[config.mk]
export PLATFORM = asap7
export DESIGN_NAME = fetch_ctrl
export DESIGN_NICKNAME = d
export VERILOG_FILES = /design/src/rtl/fetch_ctrl.sv
export SDC_FILE = /design/constraint.sdc
export NUM_CORES = 1
export LEC_CHECK = 0
export ABC_AREA = 1
export ABC_CLOCK_PERIOD_IN_PS = 540
export BUFFER_PORTS_ARGS = -buffer_cell BUFx2_ASAP7_75t_R
export CELL_PAD_IN_SITES_DETAIL_PLACEMENT = 0
export CELL_PAD_IN_SITES_GLOBAL_PLACEMENT = 2
export CORE_ASPECT_RATIO = 0.6
export CORE_UTILIZATION = 40
export CORNER = BC
export DETAILED_ROUTE_END_ITERATION = 6
export PLACE_DENSITY = 0.92
export SLEW_MARGIN = 20
export SYNTH_ARGS = -nofsm -noshare
export SYNTH_HDL_FRONTEND = slang
export SYNTH_SLANG_ARGS = --single-unit
[constraint.sdc]
# times in ps, capacitances in fF
create_clock -name clk -period 540 [get_ports clk]
set_input_delay 54 -clock clk [delete_from_list [all_inputs] [get_ports clk]]
set_output_delay 54 -clock clk [all_outputs]
set_load 0.5 [all_outputs]
[src/rtl/fetch_ctrl.sv]
// Fetch sequencer: issues one imem request at a time, tracks the outstanding
// response and buffers {pc, instruction} pairs toward decode in a small FIFO.
module fetch_ctrl #(
  parameter int                   DATA_WIDTH = 32,
  parameter int                   PC_SIZE    = 32,
  parameter logic [PC_SIZE-1:0]   RESET_PC   = '0,
  parameter int                   FIFO_DEPTH = 2
) (
  input  logic                  clk,
  input  logic                  rst,
  input  logic                  redirect_valid,
  input  logic [PC_SIZE-1:0]    redirect_pc,
  output logic                  imem_req_valid,
  input  logic                  imem_req_ready,
  output logic [PC_SIZE-1:0]    imem_req_addr,
  input  logic                  imem_rsp_valid,
  input  logic [DATA_WIDTH-1:0] imem_rsp_data,
  output logic                  inst_valid,
  input  logic                  inst_ready,
  output logic [DATA_WIDTH-1:0] inst_data,
  output logic [PC_SIZE-1:0]    inst_pc,
  output logic                  busy
);

  localparam int PTR_W = (FIFO_DEPTH > 1) ? $clog2(FIFO_DEPTH) : 1;
  localparam int CNT_W = $clog2(FIFO_DEPTH + 1);
  localparam logic [CNT_W-1:0] FULL = CNT_W'(FIFO_DEPTH);

  typedef enum logic [1:0] {
    S_REQ,
    S_WAIT,
    S_KILL
  } state_t;

  state_t                state;
  logic [PC_SIZE-1:0]    fetch_pc;
  logic [PC_SIZE-1:0]    req_pc;
  logic [PC_SIZE-1:0]    pc_mem   [FIFO_DEPTH];
  logic [DATA_WIDTH-1:0] data_mem [FIFO_DEPTH];
  logic [PTR_W-1:0]      head;
  logic [PTR_W-1:0]      tail;
  logic [CNT_W-1:0]      count;

  logic has_room;
  logic req_fire;
  logic rsp_push;
  logic pop;

  // Room is judged on the registered count only, so a same-cycle pop never
  // opens a slot for a request.
  assign has_room       = (count < FULL);
  assign imem_req_valid = (state == S_REQ) && has_room && !redirect_valid && !rst;
  assign imem_req_addr  = fetch_pc;
  assign req_fire       = imem_req_valid && imem_req_ready;

  assign rsp_push   = (state == S_WAIT) && imem_rsp_valid && !redirect_valid && !rst;
  assign inst_valid = (count != '0) && !rst;
  assign pop        = inst_valid && inst_ready && !redirect_valid;
  assign inst_data  = rst ? '0 : data_mem[head];
  assign inst_pc    = rst ? '0 : pc_mem[head];
  assign busy       = (state != S_REQ) && !rst;

  always_ff @(posedge clk) begin
    if (rst) begin
      state    <= S_REQ;
      fetch_pc <= RESET_PC;
      req_pc   <= RESET_PC;
      count    <= '0;
      head     <= '0;
      tail     <= '0;
    end else if (redirect_valid) begin
      // A redirect flushes the buffer; an in-flight fetch is either dropped
      // now (response this cycle) or remembered as KILL until it returns.
      fetch_pc <= redirect_pc;
      count    <= '0;
      head     <= '0;
      tail     <= '0;
      if (state == S_REQ) state <= S_REQ;
      else                state <= imem_rsp_valid ? S_REQ : S_KILL;
    end else begin
      case (state)
        S_REQ: begin
          if (req_fire) begin
            req_pc   <= fetch_pc;
            fetch_pc <= fetch_pc + PC_SIZE'(4);
            state    <= S_WAIT;
          end
        end
        S_WAIT:  if (imem_rsp_valid) state <= S_REQ;
        S_KILL:  if (imem_rsp_valid) state <= S_REQ;
        default: state <= S_REQ;
      endcase

      if (rsp_push) tail <= tail + PTR_W'(1);
      if (pop)      head <= head + PTR_W'(1);

      case ({rsp_push, pop})
        2'b10:   count <= count + CNT_W'(1);
        2'b01:   count <= count - CNT_W'(1);
        default: count <= count;
      endcase
    end
  end

  // NOTE: storage is deliberately left out of reset; count gates every read,
  // so stale entries are never observable and the array stays plain RAM.
  always_ff @(posedge clk) begin
    if (rsp_push) begin
      pc_mem[tail]   <= req_pc;
      data_mem[tail] <= imem_rsp_data;
    end
  end

endmodule

=== Yosys cells after proc, flatten, opt, wreduce, memory -nomap -nowiden ===
Memory sizes are Yosys's and may differ from the RTL's. A register that Yosys moved wholly into a read port is not among the register bits.
Index checks and enable logic that the tools add are counted.

* $add $sub $neg: 5
* Equal/unequal tests: 6
* $lt $le $gt $ge: 1
* Multiplexer cells: 18
* Reduce and logical (&&, ||, !) cells: 24
* Bitwise operators: 1

{| class="wikitable"
|+ Operator list
! cell !! number
|-
| two-way mux 32 bit || 5
|-
| adder 32 x 3 -> 32 bit (second input constant) || 1
|-
| logical AND 1 bit || 11
|-
| two-way mux 2 bit || 5
|-
| nonzero test 2 bit || 5
|-
| one-hot mux 2 bit (2 select lines) || 2
|-
| two-way mux 1 bit || 6
|-
| equality test 2 x 1 -> 1 bit (second input constant) || 2
|-
| equality test 2 bit (second input constant) || 2
|-
| AND reduction 2 bit || 2
|-
| OR reduction 2 bit || 2
|-
| inequality test 3 x 1 -> 1 bit (second input constant) || 1
|-
| inequality test 3 bit (second input constant) || 1
|-
| AND reduction 3 bit || 1
|-
| adder 1 bit (second input constant) || 2
|-
| adder 2 x 1 -> 2 bit (second input constant) || 1
|-
| logical NOT 1 bit || 2
|-
| logical NOT 2 bit || 1
|-
| < comparator 2 bit (second input constant) || 1
|-
| subtractor 2 x 1 -> 2 bit (second input constant) || 1
|-
| inverter 1 bit || 1
|}

* Word-level logic and storage cells: 63
* RAM bits: 128
* Input bits: 70
* Flip-flop bits (word level): 70
* Memories: 2

{| class="wikitable"
|+ Memory list
! memory !! depth !! width !! rd ports !! clocked after Yosys merged registers in !! wr ports !! line !! source
|-
| data_mem || 2 || 32 || 1 || 1 || 1 || 39 || <nowiki>logic [DATA_WIDTH-1:0] data_mem [FIFO_DEPTH];</nowiki>
|-
| pc_mem || 2 || 32 || 1 || 1 || 1 || 38 || <nowiki>logic [PC_SIZE-1:0] pc_mem [FIFO_DEPTH];</nowiki>
|}

=== Longest topological paths before layout ===
* Word-level depth: 8
* Depth in mapped cells: 9

=== Worst setup path before layout ===
No wires, ideal clock.

* Kind: input -> register
* From: input redirect_valid
* To: register fetch_pc[10] (netlist: imem_req_addr[10])
* Data required time: 526.1 ps
* Buffers on the path: 2
* Stages: 8
* Library setup time: 13.9 ps
* Path slack: 330.8 ps
* Arrival: 195.3 ps
* Path through: BUFx6f -> NOR2x2 -> NAND3x2 -> OAI21x1 -> INVx3 -> BUFx3 -> AOI22x1 -> AOI21x1

* Word-level cells in the longest chain between the ends: 6
* Elaborated cells on any way between the ends: 8
* Those cells by class: 1 x mux; 7 x reduce/logical

{| class="wikitable"
|+ Ends and longest elaborated chain
! element !! line !! source
|-
| start: declaration || 11 || <nowiki>input logic redirect_valid,</nowiki>
|-
| logical NOT 1 bit || 52 || <nowiki>assign imem_req_valid = (state == S_REQ) && has_room && !redirect_valid && !rst;</nowiki>
|-
| logical AND 1 bit (2 in series) || 52 ||
|-
| logical AND 1 bit || 54 || <nowiki>assign req_fire = imem_req_valid && imem_req_ready;</nowiki>
|-
| nonzero test 2 bit (no line) || - ||
|-
| AND reduction 2 bit (no line) || - ||
|-
| end signal: assignment || 74 || <nowiki>fetch_pc <= redirect_pc;</nowiki>
|-
| end signal: assignment || 85 || <nowiki>fetch_pc <= fetch_pc + PC_SIZE'(4);</nowiki>
|-
| end: declaration || 36 || <nowiki>logic [PC_SIZE-1:0] fetch_pc;</nowiki>
|}

Several ways; a longest one is shown, not always the timed one.
A chain may end at the register's enable or synchronous reset.

=== Worst setup path in the final report ===
* From: input rst
* To: output inst_pc[11]

* Word-level cells in the longest chain between the ends: 1

{| class="wikitable"
|+ Ends and longest elaborated chain
! element !! line !! source
|-
| start: declaration || 10 || <nowiki>input logic rst,</nowiki>
|-
| two-way mux 32 bit || 60 || <nowiki>assign inst_pc = rst ? '0 : pc_mem[head];</nowiki>
|-
| end: declaration || 21 || <nowiki>output logic [PC_SIZE-1:0] inst_pc,</nowiki>
|}

No other way between the ends.

==> impl_metrics.toml <==
[synthesis]
syn_inst = 1136
seq_area_frac_synth_pct = 40.24
synth_warnings = 1
syn_area_sq_um = 144.2
synth-async-reset-ratio_pct = 0
syn_avg_cell_area_sq_um = 0.1269
synth.most_common_cell = "DFFHQNx1"
yosysTopAreaCellShare_pct = 40.24
ys_types = 30
synth_nets = 1206
synth_largest_area_cell = "DFFHQNx1"
synthTopCellsByArea = "DFFHQNx1, NAND2x1, AO21x1"
synthTopCellsByCount = "DFFHQNx1, NAND2x1, INVx1"
synthFlopType = "DFFHQNx1"
synth-seq-cells = 199

[sta]
max_freq_ghz = 2.455
hold_viol = 0
tightest_slew_ps = 245.6
period_minus_slack_ps = 407.3
finalSetupViolCount = 0
fin_skew_ps = 9.760
max_slew_margin_pct = 23.24
setup-tns-final_ps = 0
rsz0062_at_grt = "no"
final_max_slew_viol_count = 0
period_share_pct = 75.42

[floorplanning]
die-area_sq_um = 442.9
core_area_sq_um = 356.7
pin_count = 169
rows = 54
initial_utilization_pct = 40.43
fp.dieW_microns = 26.51
fp.dieH_microns = 16.71

[critical_path]
r2r-end = "pc_mem[0][30]"
path_buf_inv = 5
slowest_delay_ps = 77
startpoint_type = "input port"
reg2reg_depth = 3
worstSetupPathType = "in -> out"
crit_path_max_fanout = 81
path_delay_family = "buffers and inverters"
critPathRequiredTime_ps = 486
crit_path_end_kind = "output pin"
crit_chain = "BUFx2 -> BUFx3 -> INVx4 -> BUFx3 -> OA211x2 -> BUFx2"
crit_slowest_cell = "OA211x2"
rrSetupSlack_ps = 196
arrival_ps = 353
reg2reg_from = "tail"

[routing]
vias = 10192
vias_per_cell = 7.445
first_iter_violations = 187
post_drt_wl_per_cell_microns = 2.295
drc = 0
antenna_left = 0
firstDrtPassIters = 4
drt-total-wl_mm = 3.142

[cells_and_area]
drive_gt1_share_pct = 28.87
area_growth_syn_to_layout_pct = 12.72
final_area_sq_um = 162.6
finalNetCount = 1318
antenna_cells = 0

[clock_tree]
clock_path_buffers = 2
cts-root-buf = "BUFx8"
clk_latency_ps = 65
cts_setup_buffers = 0
path_clk_slew_ps = 13
numCtsBuffers = 17
holdBufCountCts = 0
cts_num_sinks = 199
cts_max_level = 4
tritoncts = "done"
ctsResizeCount = 0

[placed_design]
dp_hpwl_mm = 2.145
gp_congestion = 0.5678
place_area_sq_um = 154.2
io_buffers = 168

[grt]
grt_pass1_wl_mm = 4.845
grt_use_total_pct = 8.574
first_global_vias = 9333
grt_overflow = 0
grt_max_degree = 85

[power]
powerDensity_nw_per_um2 = 9509
power_frac_clock_pct = 42.1
p_int_uw = 1171
sw_frac_of_total_pct = 24.25
power_leakage_uw = 0.09993
seq_power_share_pct = 43.2
max-vdd-ir-drop_v = 0.003149
combPwrFrac_pct = 14.7
switchingPower_uw = 374.9

[status]
status = "finished, final reports clean"

[worst_hold_path]
min_to = "data_mem[0][4]"
worstHoldStart = "imem_rsp_data[4]"
holdCritPathClass = "in -> reg"
min_path_cells = 2

[run]
max-cap-violations = 0
[cells by family after synthesis]
| logic type | after synthesis | synth area share (%) |
|---|---|---|
| AO/OA/AOI/OAI | 361 | 26.83 |
| flip-flops | 199 | 40.24 |
| XOR/XNOR | 3 | 0.3336 |
| buffers and inverters | 209 | 8.523 |
| AND/OR/NAND/NOR | 364 | 24.07 |
[cells in the final DEF (no fill, tap or decap)]
| cell type | netlist | final |
|---|---|---|
| OAI21x1 | 44 | 44 |
| AO31x2 | 1 | 1 |
| BUFx4f | 1 | 2 |
| AOI211x1 | 3 | 3 |
| XOR2x2 | 2 | 2 |
| BUFx6f | 4 | 2 |
| INVx3 | 2 | 5 |
| OA21x2 | 56 | 56 |
| BUFx2 | 64 | 169 |
| BUFx24 | 0 | 3 |
| CKINVDCx6p67 | 0 | 1 |
| INVx5 | 0 | 1 |
| NAND2x2 | 4 | 4 |
| NAND2x1 | 170 | 170 |
| NOR2x2 | 4 | 4 |
| NOR3x1 | 4 | 4 |
| OR4x1 | 3 | 3 |
| INVx4 | 1 | 1 |
| BUFx16f | 0 | 16 |
| AND2x2 | 8 | 8 |
| AND4x1 | 3 | 2 |
| NAND3x2 | 1 | 1 |
| DFFHQNx3 | 0 | 1 |
| AOI22x1 | 15 | 15 |
| AND4x2 | 0 | 1 |
| AO21x1 | 114 | 114 |
| AOI21x1 | 56 | 56 |
| INVx1 | 121 | 121 |
| BUFx3 | 16 | 7 |
| AND3x1 | 34 | 34 |
| OA211x2 | 72 | 72 |
| BUFx12 | 0 | 5 |
| BUFx8 | 0 | 1 |
| NAND3x1 | 25 | 25 |
| DFFHQNx1 | 199 | 198 |
| NOR2x1 | 107 | 107 |
| XNOR2x2 | 1 | 1 |
| OR3x1 | 1 | 1 |
[metal layers]
metal  share of wire, %  GRT usage [%]  wire (microns)
M2                   45          21.62            1425
M3                   44          15.20            1384
M7                    0              0               0
M4                  7.0          2.689             219
M5                  3.6          2.622             113
M6                    0              0               0
[registers in the layout, summed over array words and instances, names as in the netlist, named ones only]
| signal | flops |
|---|---|
| head | 1 |
| tail | 1 |
| state | 2 |
| req_pc | 32 |
| pc_mem | 64 |
| count | 2 |
| imem_req_addr | 32 |
| data_mem | 64 |
[worst register-to-register path, stage by stage (launching register included)]
cell and delay [ps]:
DFFHQNx1 94, NAND2x2 86, BUFx24 42, OA21x2 114
[per-stage QoR]
step,power (uW),instances,util [%],hold slack (ps),setup slack (ps)
floorplan,850.7,1136,-,35.12,330.8
global placement,910.6,1337,43.24,36.35,184.8
detailed placement,911.7,1337,43.24,36.03,186.3
CTS,1553,1369,45.58,3.971,186.0
global route,1583,1369,45.58,2.294,129.6
finish,1546,1369,45.58,4.035,132.7
[how the worst max path moves through the flow]
| stage | start | cells after the start | to |
|---|---|---|---|
| after floorplan | redirect_valid | 8 | imem_req_addr[10] |
| after global placement | rst | 6 | inst_data[21] |
| after detailed placement | rst | 6 | inst_data[22] |
| after CTS | rst | 6 | inst_data[26] |
| after global routing | rst | 6 | inst_pc[11] |
| final | rst | 6 | inst_pc[11] |
[power by group through the flow]
stage          Combinational [uW]  Clock [uW]  Sequential (uW)
2_1_floorplan                 172           0              679
3_3_place_gp                  225           0              685
3_5_place_dp                  226           0              685
4_1_cts                       227         656              669
5_1_grt                       238         674              671
6_report                      227         651              668
[cell type report]
| type | instances | area (sq um) |
|---|---|---|
| sequential | 199 | 58.06 |
| clock inverter | 5 | 0.6707 |
| clock buffer | 27 | 7.655 |
| timing repair buffer | 178 | 13.59 |
| tap | 108 | 3.149 |
| fill | 1804 | 194.1 |
| inverter | 124 | 5.526 |
| multi-input combinational | 728 | 73.91 |
Power figures use the tool's default switching activity.
